### config.mk
export PLATFORM = asap7
export DESIGN_NAME = reset_sequencer
export DESIGN_NICKNAME = d
export VERILOG_FILES = /design/src/rtl/reset_sequencer.sv
export SDC_FILE = /design/constraint.sdc
export NUM_CORES = 1
export LEC_CHECK = 0
export ABC_AREA = 1
export BUFFER_PORTS_ARGS = -buffer_cell BUFx2_ASAP7_75t_R
export CAP_MARGIN = 20
export CORE_AREA = 3 3 20.1 15.2
export CORNER = BC
export CTS_CLUSTER_SIZE = 10
export DETAILED_ROUTE_END_ITERATION = 8
export DIE_AREA = 0 0 23.1 18.2
export SYNTH_ARGS = -nofsm -noshare
export SYNTH_HDL_FRONTEND = slang
export SYNTH_SLANG_ARGS = --single-unit
export TNS_END_PERCENT = 20
### constraint.sdc
# times in ps, capacitances in fF
create_clock -name clk -period 280 [get_ports clk]
set_input_delay 70 -clock clk [delete_from_list [all_inputs] [get_ports clk]]
set_output_delay 70 -clock clk [all_outputs]
set_load 3 [all_outputs]
### src/rtl/reset_sequencer.sv
// reset_sequencer
// Generates NUM_DOMAINS staggered, maskable, re-triggerable active-high reset
// pulses plus a free-running heartbeat. A sequence runs automatically after
// rst_n is released; later sequences are requested with start.
//
// Ports:
//   clk             clock
//   rst_n           asynchronous active-low reset
//   start           request a new sequence (sampled every rising edge)
//   domain_mask     domains to pulse, captured when a sequence starts
//   dom_reset       per-domain active-high resets (one flop per bit)
//   busy            sequence in progress
//   done            one-cycle pulse at the end of a sequence
//   start_dropped   sticky: a start arrived while a sequence was running
//   heartbeat       one-cycle pulse every HB_PERIOD cycles
//   heartbeat_count saturating count of heartbeat pulses
module reset_sequencer #(
    parameter int NUM_DOMAINS    = 4,
    parameter int PRE_CYCLES     = 3,
    parameter int ASSERT_CYCLES  = 3,
    parameter int STAGGER_CYCLES = 2,
    parameter int HB_PERIOD      = 1000,
    parameter int HB_WIDTH       = 32
) (
    input  logic                   clk,
    input  logic                   rst_n,
    input  logic                   start,
    input  logic [NUM_DOMAINS-1:0] domain_mask,
    output logic [NUM_DOMAINS-1:0] dom_reset,
    output logic                   busy,
    output logic                   done,
    output logic                   start_dropped,
    output logic                   heartbeat,
    output logic [HB_WIDTH-1:0]    heartbeat_count
);

    localparam int LAST_FALL = ASSERT_CYCLES + (NUM_DOMAINS - 1) * STAGGER_CYCLES;
    localparam int PHASE_MAX = (PRE_CYCLES > LAST_FALL) ? PRE_CYCLES : LAST_FALL;
    localparam int CW        = $clog2(PHASE_MAX + 1);
    localparam int HW        = $clog2(HB_PERIOD);

    localparam logic [CW-1:0] PRE_LAST = CW'(PRE_CYCLES - 1);
    localparam logic [HW-1:0] HB_LAST  = HW'(HB_PERIOD - 1);

    typedef enum logic [2:0] {
        ST_IDLE    = 3'd0,
        ST_PRE     = 3'd1,
        ST_ASSERT  = 3'd2,
        ST_RELEASE = 3'd3,
        ST_DONE    = 3'd4
    } state_t;

    state_t                 state_r, state_s;
    logic [CW-1:0]          cnt_r, cnt_s;
    logic [NUM_DOMAINS-1:0] mask_r, mask_s;
    logic [NUM_DOMAINS-1:0] dom_r, dom_s;
    logic [NUM_DOMAINS-1:0] fall_s;
    logic                   auto_r, auto_s;
    logic                   busy_r, busy_s;
    logic                   done_r, done_s;
    logic                   drop_r, drop_s;
    logic [HW-1:0]          hb_cnt_r;
    logic                   hb_r;
    logic [HB_WIDTH-1:0]    hbc_r;

    // Per-domain release strobe: domain i falls when the post-rise count reaches its stagger slot.
    always_comb begin
        fall_s = '0;
        for (int i = 0; i < NUM_DOMAINS; i++) begin
            fall_s[i] = (cnt_r == CW'(ASSERT_CYCLES + i * STAGGER_CYCLES - 1));
        end
    end

    // Next-state and next-output logic of the sequencing FSM.
    always_comb begin
        state_s = state_r;
        cnt_s   = cnt_r;
        mask_s  = mask_r;
        auto_s  = auto_r;
        dom_s   = dom_r;
        busy_s  = busy_r;
        done_s  = 1'b0;
        drop_s  = drop_r;

        case (state_r)
            ST_IDLE: begin
                if (auto_r || start) begin
                    mask_s  = domain_mask;
                    auto_s  = 1'b0;
                    cnt_s   = '0;
                    busy_s  = 1'b1;
                    state_s = ST_PRE;
                end else begin
                    state_s = ST_IDLE;
                end
            end
            ST_PRE: begin
                if (mask_r == '0) begin
                    // Nothing to pulse: finish after a single busy cycle.
                    busy_s  = 1'b0;
                    done_s  = 1'b1;
                    state_s = ST_DONE;
                end else if (cnt_r == PRE_LAST) begin
                    dom_s   = mask_r;
                    cnt_s   = '0;
                    state_s = ST_ASSERT;
                end else begin
                    cnt_s = cnt_r + CW'(1);
                end
            end
            ST_ASSERT, ST_RELEASE: begin
                cnt_s = cnt_r + CW'(1);
                dom_s = dom_r & ~fall_s;
                // All masked bits are high until they fall, so the vector empties
                // exactly when the highest masked domain is released.
                if (dom_s == '0) begin
                    busy_s  = 1'b0;
                    done_s  = 1'b1;
                    state_s = ST_DONE;
                end else if (fall_s[0]) begin
                    state_s = ST_RELEASE;
                end else begin
                    state_s = state_r;
                end
            end
            ST_DONE: begin
                state_s = ST_IDLE;
            end
            default: begin
                dom_s   = '0;
                busy_s  = 1'b0;
                state_s = ST_IDLE;
            end
        endcase

        // Any start outside IDLE (including the DONE cycle) is dropped and remembered.
        if (start && (state_r != ST_IDLE)) begin
            drop_s = 1'b1;
        end else begin
            drop_s = drop_r;
        end
    end

    // FSM state, phase counter and registered sequence outputs.
    always_ff @(posedge clk or negedge rst_n) begin
        if (!rst_n) begin
            state_r <= ST_IDLE;
            cnt_r   <= '0;
            mask_r  <= '0;
            auto_r  <= 1'b1;
            dom_r   <= '0;
            busy_r  <= 1'b0;
            done_r  <= 1'b0;
            drop_r  <= 1'b0;
        end else begin
            state_r <= state_s;
            cnt_r   <= cnt_s;
            mask_r  <= mask_s;
            auto_r  <= auto_s;
            dom_r   <= dom_s;
            busy_r  <= busy_s;
            done_r  <= done_s;
            drop_r  <= drop_s;
        end
    end

    // Free-running heartbeat divider with a saturating pulse counter.
    always_ff @(posedge clk or negedge rst_n) begin
        if (!rst_n) begin
            hb_cnt_r <= '0;
            hb_r     <= 1'b0;
            hbc_r    <= '0;
        end else if (hb_cnt_r == HB_LAST) begin
            hb_cnt_r <= '0;
            hb_r     <= 1'b1;
            if (hbc_r != {HB_WIDTH{1'b1}}) begin
                hbc_r <= hbc_r + HB_WIDTH'(1);
            end else begin
                hbc_r <= hbc_r;
            end
        end else begin
            hb_cnt_r <= hb_cnt_r + HW'(1);
            hb_r     <= 1'b0;
            hbc_r    <= hbc_r;
        end
    end

    assign dom_reset       = dom_r;
    assign busy            = busy_r;
    assign done            = done_r;
    assign start_dropped   = drop_r;
    assign heartbeat       = hb_r;
    assign heartbeat_count = hbc_r;

endmodule

==> summary.md, run 1 <==
The netlist uses 30 different library cells. The clock edge transition at the registers on the reported setup and hold paths is 17 ps. Start of the worst register-to-register path: heartbeat_count[1]. Leading area contributor after synthesis: DFFASRHQNx1_ASAP7_75t_R.

The routed design uses 107 um of M4 wire. The tools report the number of setup violations in the final report as 0. Synthesis produced a netlist whose cell count is 451. In this run, CTS created clock tree buffers numbering 9.

The signal arrival time at the worst endpoint is 268 ps, and the post-route cell area is 70.3 um^2. In the detailed route, the total length drawn on M3 is 576 um. Power spread over the standard cell area amounts to 12700 mW/mm^2. By instance count, the cell type seen most on the critical path is NOR2x2_ASAP7_75t_R. The global-route total usage across every layer is 0.0376, and the post-route worst hold slack is 28.8 ps. Sorting the synthesized cells by area gives the leading types as DFFASRHQNx1_ASAP7_75t_R, NAND2x1_ASAP7_75t_R, NOR2x1_ASAP7_75t_R.

The area growth from synthesis to layout is 17.1%. Global routing finished with a remaining overflow of 0. Vertical die dimension: 18.2 um.

TritonCTS built the clock tree. The prevailing post-synth register cell is DFFASRHQNx1_ASAP7_75t_R. The fraction of post-synthesis cell area in the top cell type by area was 0.391.

The tool flagged a number of max-cap violations equal to 0. The tools report the number of global-route vias before repair as 3717. The cts-stage hold buffer count came out at 0. The signal on the critical path passes through NOR2x2 > NAND2x2 > NOR2x2 > NAND2x2 > NOR2x2 > AOI21x1 > BUFx3 > NAND2x1 > OAI21x1. The row count came out at 44.

Critical path start-end classification: reg -> reg. Setup repair after global routing left no endpoint under its margin. The run gives 1.03 mm as the final HPWL from detailed placement. Class of the tightest hold or removal check: in -> async. The run finished with clean final reports. For the static leakage, the log shows 33.7 nW. The number of I/O pins is 47. Measured in cells, the most critical reg-to-reg path has a length of 9. Critical path launch point type: a register. The wire length of the first global-routing pass is 1.99 mm.

Wires add up to 1.27 mm. Fraction of final layout cells sized beyond drive strength 1: 0.229. The maximum clock frequency was 4.26 GHz; the maximum level of the CTS H-tree was 3. The count of cell instances traversed by the critical path came out at 9. The insertion delay to the later sink of the worst-skew pair came out at 47 ps. For the effective utilization at floorplan, the log shows 0.296. The clock skew was 3.29 ps; the iteration-0 DRC count of the detailed router was 66. Summing all placed instances gives a cell area of 68.5 um^2. The largest stage delay on the critical path is 54 ps. The cell family contributing the most delay on the critical path is simple AND/OR/NAND/NOR gates. The per-instance average area after synthesis came out at 0.133 um^2.

In the routed design, unresolved DRC markers number 0. The library cell used as clock root buffer was BUFx4_ASAP7_75t_R. For the buffer count from post-CTS setup fixing, the log shows 0. In this run the register-to-register setup slack is 45 ps. The repair_antennas step left the layout with diodes totalling 0. The end of the worst register-to-register path is heartbeat_count[11]. Data on the critical path is required at its endpoint by 313 ps.

Counting flops and latches in the post-synthesis netlist gives 62. By count the netlist is led by NAND2x1_ASAP7_75t_R, NOR2x1_ASAP7_75t_R, INVx1_ASAP7_75t_R. After synthesis the cells add up to 60.1 um^2.

The detailed-route via count was 3990; the routed length on M2 was 568 um. The number of port buffers was 46. The worst setup path is captured at a register. The part of the Yosys area used for sequential elements came out at 0.391. The per-cell via count in the routed design was 6.04.

The final sum of negative setup slack is 0 ps, and the async set-reset flop share out of synthesis is 1.00. The number of buffers and inverters on the critical path is 1, and the iteration count of the initial detailed-routing pass is 4. The worst-margin pin slew came out at 101 ps.

The number of instances resized during post-cts repair is 0. The congestion estimate from routability-driven global placement came to 0.535. The run gives 0 as the number of failing hold endpoints at the final stage.

Worst-path cell with the longest stage delay: DFFASRHQNx1_ASAP7_75t_R. The logs give 203 um^2 for the total core area and 420 um^2 for the area of the die. The total number of yosys warnings was 1; the top fanout value on the critical path was 10. The count of nets left with antenna violations once routing finished came out at 0. The clock passes through at most 2 buffers. Final layout net count: 575. The most common cell in the synthesized netlist was NAND2x1_ASAP7_75t_R. After detailed routing, the average wire length per cell comes to 1.92 um. The total count of max-transition violations in the final report is 0, and the worst relative slew slack is 0.685. The share of the cycle needed by the critical path after routing works out to 0.839.

VDD sags by at most 0.00448 V. The time the final worst path needs with I/O delays and setup is 235 ps, and the die extent in x is 23.1 um. The clock drives 62 sinks. Entering global routing, the biggest net connects 26 pins.
==> worst reg2reg max path, stage by stage (launching register included) <==
cell,delay [ps]
DFFASRHQNx1_ASAP7_75t_R,54
NOR2x2_ASAP7_75t_R,18
NAND2x2_ASAP7_75t_R,26
NOR2x2_ASAP7_75t_R,22
NAND2x2_ASAP7_75t_R,16
NOR2x2_ASAP7_75t_R,12
AOI21x1_ASAP7_75t_R,22
BUFx3_ASAP7_75t_R,30
NAND2x1_ASAP7_75t_R,14
OAI21x1_ASAP7_75t_R,7
==> where the power goes <==
| group | total (W) | leakage, nW | switching (W) | internal, W |
|---|---|---|---|---|
| logic | 0.000319 | 25.8 | 0.000203 | 0.000116 |
| clock network | 0.000268 | 1.40 | 0.000135 | 0.000133 |
| registers | 0.000309 | 6.45 | 0.0000365 | 0.000272 |
| total | 0.000896 | 33.7 | 0.000374 | 0.000522 |
==> stage by stage <==
step	setup slack, ps	instances	total power (W)	util
floorplan	74.3	512	0.000590	-
global placement	51.0	645	0.000634	0.338
detailed placement	47.1	645	0.000636	0.338
CTS	44.0	661	0.000905	0.347
global route	31.3	661	0.000934	0.347
finish	45.1	661	0.000896	0.347
==> worst max path at each step <==
| stage | to | slack, ps | from |
|---|---|---|---|
| 6_report | heartbeat_count[11] | 45 | heartbeat_count[1] |
| 5_1_grt | heartbeat_count[11] | 31 | heartbeat_count[1] |
| 4_1_cts | heartbeat_count[11] | 44 | heartbeat_count[0] |
| 3_5_place_dp | heartbeat_count[11] | 47 | heartbeat_count[0] |
| 3_3_place_gp | heartbeat_count[10] | 51 | heartbeat_count[0] |
| 2_1_floorplan | heartbeat_count[6] | 74 | heartbeat_count[6] |
==> final cells by class <==
class	count	area, um^2
well taps	88	2.57
fillers	981	132
clock inverters	4	0.350
multi-input cells	302	32.4
repair buffers	50	3.70
flip-flops and latches	62	23.5
clock buffers	12	1.44
tie cells	62	2.71
inverters	81	3.66
==> cells in the final DEF (no fill, tap or decap), drive strengths merged, types with 2 or more instances in the layout <==
cell	count
AO32	2
OA21	4
NOR3	5
NAND3	10
DFFASRHQN	62
OAI22	4
AO21	16
OAI21	26
NAND2	86
NOR2	80
XOR2	28
INV	85
AND2	7
TIEHI	62
AOI21	11
AND3	18
BUF	62
==> kinds of logic (layout without fill, tap and decap cells) <==
family | after synthesis | in the layout | synth area share
buf+inv | 86 | 147 | 0.0687
compound gates | 65 | 65 | 0.122
flops | 62 | 62 | 0.391
other cells | 1 | 62 | 0.000728
simple gates | 208 | 208 | 0.339
xor+xnor | 29 | 29 | 0.0774
==> state kept, by name, summed over array words and instances (netlist names) <==
name,cells
done,1
cnt_r,4
hb_cnt_r,10
heartbeat,1
start_dropped,1
heartbeat_count,32
mask_r,4
state_r,3
auto_r,1
dom_reset,4
busy,1
==> routing by layer <==
layer	GRT usage	part of all wire	up-vias
M1	-	-	1549
M2	0.0888	0.45	2234
M3	0.0697	0.45	177
M4	0.0167	0.084	30
M5	0.00695	0.015	0
M6	0	0	0
M7	0	0	-
Note: power is estimated with default switching activity, not from simulation.
==> run 2: changes to the inputs <==
==> constraint.sdc (replaced) <==
# times in ps, capacitances in fF
create_clock -name clk -period 200 [get_ports clk]
set_input_delay 50 -clock clk [delete_from_list [all_inputs] [get_ports clk]]
set_output_delay 50 -clock clk [all_outputs]
set_load 3 [all_outputs]
==> run 2 against run 1 <==
  * The run now ends with setup timing unresolved
  * Worst hold slack got worse by 16 ps
  * Critical path depth fell by 1
  * Total power rose by 44%
  * Sequential share of layout area fell by 3.0 points
  * Global-route usage rose by 0.22 points
  * Setup slack got worse by 47 ps
  * Critical path type unchanged
  * Critical endpoint is now heartbeat_count[0]
==> summary.md, run 2 (synthesis gave the netlist of run 1 again) <==
The global-route total usage across every layer was 0.0398 (was 0.0376). The leftover overflow at the end of global routing is 0 (unchanged). Top library cells by usage in the layout, fill and taps aside: NAND2x1_ASAP7_75t_R, NOR2x1_ASAP7_75t_R, BUFx3_ASAP7_75t_R (was NAND2x1_ASAP7_75t_R, NOR2x1_ASAP7_75t_R, INVx1_ASAP7_75t_R).

End of the worst register-to-register path: heartbeat_count[0] (was heartbeat_count[11]). For the pre-CTS worst setup slack, the log shows -5.69 ps (was 47.1 ps). Final HPWL from detailed placement: 1.11 mm (was 1.03 mm).

The per-cell via count in the routed design came out at 5.85 (was 6.04). The run gives 643 (was 575) as the final layout net count. The sum of M3 wire segment lengths after detailed routing is 584 um (was 576 um), and the top fanout value on the critical path is 3 (was 10). Depth of the most critical reg-to-reg path: 8 (was 9).

The final reports fail on setup timing. The run gives 2 (unchanged) as the maximum root-to-sink buffer count. The most frequent standard cell in the layout excluding fill and tap cells was NAND2x1_ASAP7_75t_R (unchanged).

The vertical die dimension was 18.2 um (unchanged); the synthesis-to-layout area growth was 28.5% (was 17.1%). The wire length of the first global-routing pass is 2.12 mm (was 1.99 mm), and the post-route worst hold slack is 12.9 ps (was 28.8 ps). For the iteration count of the initial detailed-routing pass, the log shows 4 (unchanged). The worst-margin pin slew is 107 ps (was 101 ps), and the total of max-cap violations is 0 (unchanged). The number of buffers created by CTS is 9 (unchanged). The class of the tightest hold or removal check was in -> reg (was in -> async). For the worst IR drop on VDD, the log shows 0.00541 V (was 0.00448 V).

The tools report the critical path launch point type as a register (unchanged). The tools report the number of setup violations in the final report as 1 (was 0). For the maximum level of the CTS H-tree, the log shows 3 (unchanged).

The number of global-route vias before repair was 4012 (was 3717). The detailed-route wire length per cell came out at 1.83 um (was 1.92 um). For the number of sinks on the clock net, the log shows 62 (unchanged). The clock edge transition at the registers on the reported setup and hold paths works out to 18 ps (was 17 ps). The post-route worst setup slack was -1.46 ps (was 45.1 ps). The critical path capture point was heartbeat_count[0] (was heartbeat_count[11]). The signal arrival time at the worst endpoint is 234 ps (was 268 ps). Area of the die: 420 um^2 (unchanged).

Setup repair after global routing could not meet its margin everywhere. Total power divided by cell area: 16700 mW/mm^2 (was 12700 mW/mm^2). The total length of routed M4 wires is 142 um (was 107 um), and the number of remaining DRC errors is 0 (unchanged). Final weighted congestion in routability-driven placement: 0.533 (was 0.535). The run gives 587 um (was 568 um) as the routed length on M2. The worst endpoint required time came out at 233 ps (was 313 ps). For the post-detailed-routing wire length, the log shows 1.33 mm (was 1.27 mm). The tools report the total count of max-transition violations in the final report as 0 (unchanged). The start point of the critical path is heartbeat_count[8] (was heartbeat_count[1]). The number of port buffers came out at 46 (unchanged).

The time the final worst path needs with I/O delays and setup is 201 ps (was 235 ps), and the effective utilization at floorplan is 0.296 (unchanged). Detailed-route via count: 4260 (was 3990). The tools report the library cell used as clock root buffer as BUFx4_ASAP7_75t_R (unchanged). The kind of capture point of the worst setup path was a register (unchanged). The pin count of the biggest net entering global routing was 24 (was 26); the slack of the worst reg-to-reg path was -1 ps (was 45 ps). The tools report the static leakage as 44.5 nW (was 33.7 nW).

TritonCTS built the clock tree. The number of routed nets with antenna violations is 0 (unchanged). The share of the cycle needed by the critical path after routing was 1.01 (was 0.839); the maximum clock frequency was 4.96 GHz (was 4.26 GHz). Number of failing hold endpoints at the final stage: 0 (unchanged). For the number of I/O pins, the log shows 47 (unchanged).

Iteration-0 DRC count of the detailed router: 77 (was 66). The antenna diode count was 0 (unchanged); the fraction of final layout cells sized beyond drive strength 1 was 0.322 (was 0.229). The flow ran to the end, but the final reports show violations. The clock skew was 3.59 ps (was 3.29 ps). The insertion delay to the later sink of the worst-skew pair was 48 ps (was 47 ps); the total core area was 203 um^2 (unchanged). The tools report the worst relative slew slack as 0.667 (was 0.685). The die extent in x works out to 23.1 um (unchanged). The flip-flop count of the largest register after layout is 32 (unchanged).

The start of the worst register-to-register path is heartbeat_count[8] (was heartbeat_count[1]). The tools report the row count as 44 (unchanged). Critical path start-end classification: reg -> reg (unchanged).
[run 2: changes by cell type in the layout (fill, tap and decap cells not counted), moves of 2 or more]
| cell | before | now |
|---|---|---|
| BUFx2_ASAP7_75t_R | 46 | 39 |
| BUFx6f_ASAP7_75t_R | 0 | 8 |
| INVx1_ASAP7_75t_R | 74 | 68 |
| NAND2x2_ASAP7_75t_R | 9 | 11 |
| INVx4_ASAP7_75t_R | 2 | 0 |
| BUFx3_ASAP7_75t_R | 4 | 70 |
| INVx2_ASAP7_75t_R | 6 | 12 |
| BUFx12_ASAP7_75t_R | 0 | 2 |
[run 2: worst min path at each step]
stage,cells past startpoint,end,from
after detailed placement,3,busy,busy
final,2,mask_r[0],domain_mask[0]
after CTS,2,mask_r[2],domain_mask[2]
after global placement,1,hb_cnt_r[0],hb_cnt_r[0]
after global routing,2,mask_r[0],domain_mask[0]
after floorplan,0,auto_r,rst_n
[run 2: critical path, stage by stage, from the launching register on]
cell	delay, ps
DFFASRHQNx1_ASAP7_75t_R	52
NOR2x1_ASAP7_75t_R	18
NAND2x2_ASAP7_75t_R	20
INVx2_ASAP7_75t_R	9
NAND2x2_ASAP7_75t_R	13
NOR2x2_ASAP7_75t_R	13
AOI21x1_ASAP7_75t_R	18
BUFx3_ASAP7_75t_R	18
XOR2x2_ASAP7_75t_R	24
[run 2: routing by layer]
metal,share of wire,track usage
M2,0.44,0.0954
M3,0.44,0.0700
M4,0.11,0.0225
M5,0.012,0.00598
M6,0,0
M7,0,0
[run 2: stage by stage]
step                instance area (um^2)  utilization  cells  power, W  TNS, ps
floorplan                           62.7            -    512  0.000826    -41.4
global placement                    74.0        0.365    703  0.000899    -6.34
detailed placement                  74.0        0.365    703  0.000903    -14.7
CTS                                 76.4        0.377    722   0.00130    -14.1
global route                        77.2        0.381    728   0.00135     -117
finish                              77.2        0.381    728   0.00129    -1.46
[run 2: what timing repair did]
action | 4_1_cts | 5_1_grt
hold buffers | 0 | 0
gates cloned | 0 | 1
pin swaps | 11 | 14
gates resized for setup | 3 | 14
setup buffers | 4 | 5
endpoints found under the setup margin | 22 | 37
[run 2: final cells by class]
| type | count | area, um^2 |
|---|---|---|
| Fill cell | 1015 | 126 |
| Multi-Input combinational cell | 303 | 32.6 |
| Sequential cell | 62 | 23.5 |
| Timing Repair Buffer | 117 | 10.1 |
| Inverter | 81 | 3.75 |
| Tie cell | 62 | 2.71 |
| Tap cell | 88 | 2.57 |
| Clock buffer | 13 | 1.74 |
| Clock inverter | 2 | 0.146 |
[run 2: report_power, final]
part	leakage, nW	internal [W]	total (W)	switching (W)
clock network	1.54	0.000224	0.000395	0.000171
registers	6.45	0.000382	0.000425	0.0000432
logic	36.5	0.000171	0.000469	0.000298
total	44.5	0.000776	0.00129	0.000513
==> run 3: changes to the inputs <==
--- a/config.mk
+++ b/config.mk
@@ -13,6 +13,7 @@
 export CTS_CLUSTER_SIZE = 10
 export DETAILED_ROUTE_END_ITERATION = 8
 export DIE_AREA = 0 0 23.1 18.2
+export SETUP_SLACK_MARGIN = 30.0
 export SYNTH_ARGS = -nofsm -noshare
 export SYNTH_HDL_FRONTEND = slang
 export SYNTH_SLANG_ARGS = --single-unit
==> run 3 against run 2 <==
  * The run still ends with setup timing unresolved
  * Worst hold slack worse by 4.5 ps
  * Core utilization up 3.3 points
  * First-iteration DRC count down 9.1%
  * Final area up 8.7%
  * Non-clock buffer count up 28
  * Die area unchanged
  * Via count up 1.5%
  * Global-route usage up 0.097 points
  * Setup slack about the same
  * Critical path type unchanged
  * Largest cell class unchanged
==> summary.md, run 3 (synthesis gave the netlist of run 1 again) <==
The die extent in x came out at 23.1 um (unchanged). Critical path start-end classification: reg -> reg (unchanged). The top fanout value on the critical path was 8 (was 3); the final weighted congestion in routability-driven placement was 0.530 (was 0.533).

The switching power was 0.000545 W (was 0.000513 W); the global-route total usage across every layer was 0.0408 (was 0.0398). Sequential fraction of design power: 0.326 (was 0.330). The number of port buffers is 46 (unchanged), and the maximum clock frequency is 4.96 GHz (about the same). The number of routed nets with antenna violations is 0 (unchanged), and the number of global-route vias before repair is 4185 (was 4012). The most frequent standard cell in the layout excluding fill and tap cells is BUFx3_ASAP7_75t_R (was NAND2x1_ASAP7_75t_R). For the proportion of power drawn by combinational gates, the log shows 0.380 (was 0.364).

Worst-path cell with the longest stage delay: DFFASRHQNx1_ASAP7_75t_R (unchanged). The flow ran to the end, but the final reports show violations. Setup repair after global routing could not meet its margin everywhere. The logs give 0 (unchanged) for the total count of max-transition violations in the final report and 0 (unchanged) for the cts-stage hold buffer count. The worst-margin pin slew was 73.0 ps (was 107 ps); the flip-flop count of the largest register after layout was 32 (unchanged). The area of the die was 420 um^2 (unchanged). The net switching fraction of the power is 0.413 (was 0.398). The maximum root-to-sink buffer count came out at 2 (unchanged).

The detailed-route wire length per cell is 1.83 um (about the same). TritonCTS built the clock tree. The kind of capture point of the worst setup path was a register (unchanged).

The final HPWL from detailed placement was 1.13 mm (was 1.11 mm); the number of fillers in the final layout was 983 (was 1015). The run gives 9 (unchanged) as the number of buffers created by CTS. The wire length of the first global-routing pass was 2.18 mm (was 2.12 mm).

The largest stage delay on the critical path is 51 ps (was 52 ps). The tools report the insertion delay to the later sink of the worst-skew pair as 48 ps (about the same). The worst relative slew slack was 0.772 (was 0.667). The synthesis-to-layout area growth was 39.7% (was 28.5%). Cell-by-cell listing of the critical path: NOR2x1 > NAND2x2 > NOR3x2 > NAND2x2 > BUFx3 > OAI21x1 > BUFx6f > NAND2x1 > NAND2x1 (was NOR2x1 > NAND2x2 > INVx2 > NAND2x2 > NOR2x2 > AOI21x1 > BUFx3 > XOR2x2). Slack of the worst reg-to-reg path: -1 ps (about the same).

The vertical die dimension is 18.2 um (unchanged), and the iteration-0 DRC count of the detailed router is 70 (was 77). Worst IR drop on VDD: 0.00645 V (was 0.00541 V). The tools report the worst endpoint required time as 234 ps (was 233 ps). The fraction of final layout cells sized beyond drive strength 1 is 0.418 (was 0.322), and the power after layout is 0.00132 W (was 0.00129 W). The share of the cycle needed by the critical path after routing was 1.01 (about the same); the cell internal power dissipation was 0.000776 W (about the same). The critical path launch point type was a register (unchanged). The run gives 235 ps (was 234 ps) as the signal arrival time at the worst endpoint. The tools report the number of I/O pins as 47 (unchanged).

The clock edge transition at the registers on the reported setup and hold paths was 18 ps (about the same); the maximum level of the CTS H-tree was 3 (unchanged). The antenna diode count was 0 (unchanged). The static leakage is 55.4 nW (was 44.5 nW). Violated checks: setup timing (unchanged).

The run gives 203 um^2 (unchanged) as the total core area. The row count is 44 (unchanged), and the final cell utilization of the core is 0.414 (was 0.381). Class of the tightest hold or removal check: in -> async (was in -> reg). For the post-detailed-routing wire length, the log shows 1.38 mm (was 1.33 mm). The tools report the final layout net count as 670 (was 643).

Time the final worst path needs with I/O delays and setup: 201 ps (about the same). The tools report the iteration count of the initial detailed-routing pass as 4 (unchanged). The tools report the number of setup violations in the final report as 4 (was 1).

The tools report the end of the worst register-to-register path as heartbeat_count[30] (was heartbeat_count[0]). For the number of failing hold endpoints at the final stage, the log shows 0 (unchanged). The per-cell via count in the routed design was 5.72 (was 5.85); the part of the power in the clock network was 0.293 (was 0.306). The total power divided by cell area is 15700 mW/mm^2 (was 16700 mW/mm^2). The pin count of the biggest net entering global routing was 19 (was 24). The effective utilization at floorplan was 0.296 (unchanged); the depth of the most critical reg-to-reg path was 9 (was 8). Top library cells by usage in the layout, fill and taps aside: BUFx3_ASAP7_75t_R, NOR2x1_ASAP7_75t_R, NAND2x1_ASAP7_75t_R (was NAND2x1_ASAP7_75t_R, NOR2x1_ASAP7_75t_R, BUFx3_ASAP7_75t_R). The number of remaining DRC errors was 0 (unchanged); the leftover overflow at the end of global routing was 0 (unchanged). The logs give 4323 (was 4260) for the detailed-route via count and 0 (unchanged) for the total of max-cap violations.

Start of the worst register-to-register path: heartbeat_count[9] (was heartbeat_count[8]). The tools report the post-route worst setup slack as -1.48 ps (was -1.46 ps). The run gives 62 (unchanged) as the number of sinks on the clock net. The tools report the library cell used as clock root buffer as BUFx4_ASAP7_75t_R (unchanged).

The tools report the clock skew as 3.37 ps (was 3.59 ps).
run 3: power by group through the flow:
stage                     Combinational (W)  Clock, W  Sequential [W]
final                              0.000502  0.000387        0.000431
after global routing               0.000532  0.000410        0.000435
after CTS                          0.000495  0.000396        0.000431
after detailed placement           0.000464         0        0.000434
after global placement             0.000460         0        0.000434
after floorplan                    0.000399         0        0.000427
run 3: per-stage QoR:
step                      worst slack (ps)  TNS, ps  area, um^2  cells  hold WS (ps)
after CTS                           -0.271   -0.271        82.2    741          9.18
after global placement                1.43        0        74.4    708          45.0
after detailed placement            0.0114        0        74.4    708          45.4
after global routing                 -7.75     -151        83.9    756          9.11
final                                -1.48    -2.96        83.9    756          8.40
after floorplan                      -3.97    -38.6        62.7    512          24.2
run 3: area by class of cell:
type	instances	area, um^2	share of cell area
multi-input cells	302	33.6	0.401
flip-flops and latches	62	23.5	0.280
repair buffers	145	15.3	0.182
inverters	81	4.37	0.0521
tie cells	62	2.71	0.0323
well taps	88	2.57	0.0306
clock buffers	12	1.50	0.0179
clock inverters	4	0.335	0.00400
run 3: per-layer routing:
metal / track usage / share of wire / vias to the layer above / routed length, um
M1: - / - / 1739 / -
M2: 0.0915 / 0.41 / 2358 / 566
M3: 0.0782 / 0.46 / 193 / 639
M4: 0.0224 / 0.12 / 33 / 161
M5: 0.00550 / 0.010 / 0 / 14
M6: 0 / 0 / 0 / 0
M7: 0 / 0 / - / 0
run 3: how the worst max path moves through the flow:
stage                        startpoint             endpoint  slack, ps  cells after the start
finish               heartbeat_count[9]  heartbeat_count[30]         -1                      9
floorplan            heartbeat_count[6]  heartbeat_count[10]         -4                      9
global placement     heartbeat_count[8]  heartbeat_count[18]          1                      9
CTS                 heartbeat_count[10]  heartbeat_count[25]       -0.3                      9
detailed placement   heartbeat_count[1]   heartbeat_count[8]       0.01                      9
global route         heartbeat_count[1]  heartbeat_count[17]         -8                      9
run 3: timing repair:
item | 4_1_cts | 5_1_grt
gates cloned | 2 | 0
endpoints found under the setup margin | 85 | 90
setup buffers | 15 | 15
hold endpoints to repair | 0 | 0
resized for setup | 148 | 11
pin swaps | 58 | 47
run 3: worst max-delay path: cells and delay by family (launching register included):
kind,cells,cell delay [ps]
buffers and inverters,2,38
AOI/OAI and AO/OA,1,18
and+or+nand+nor,6,76
DFF,1,51
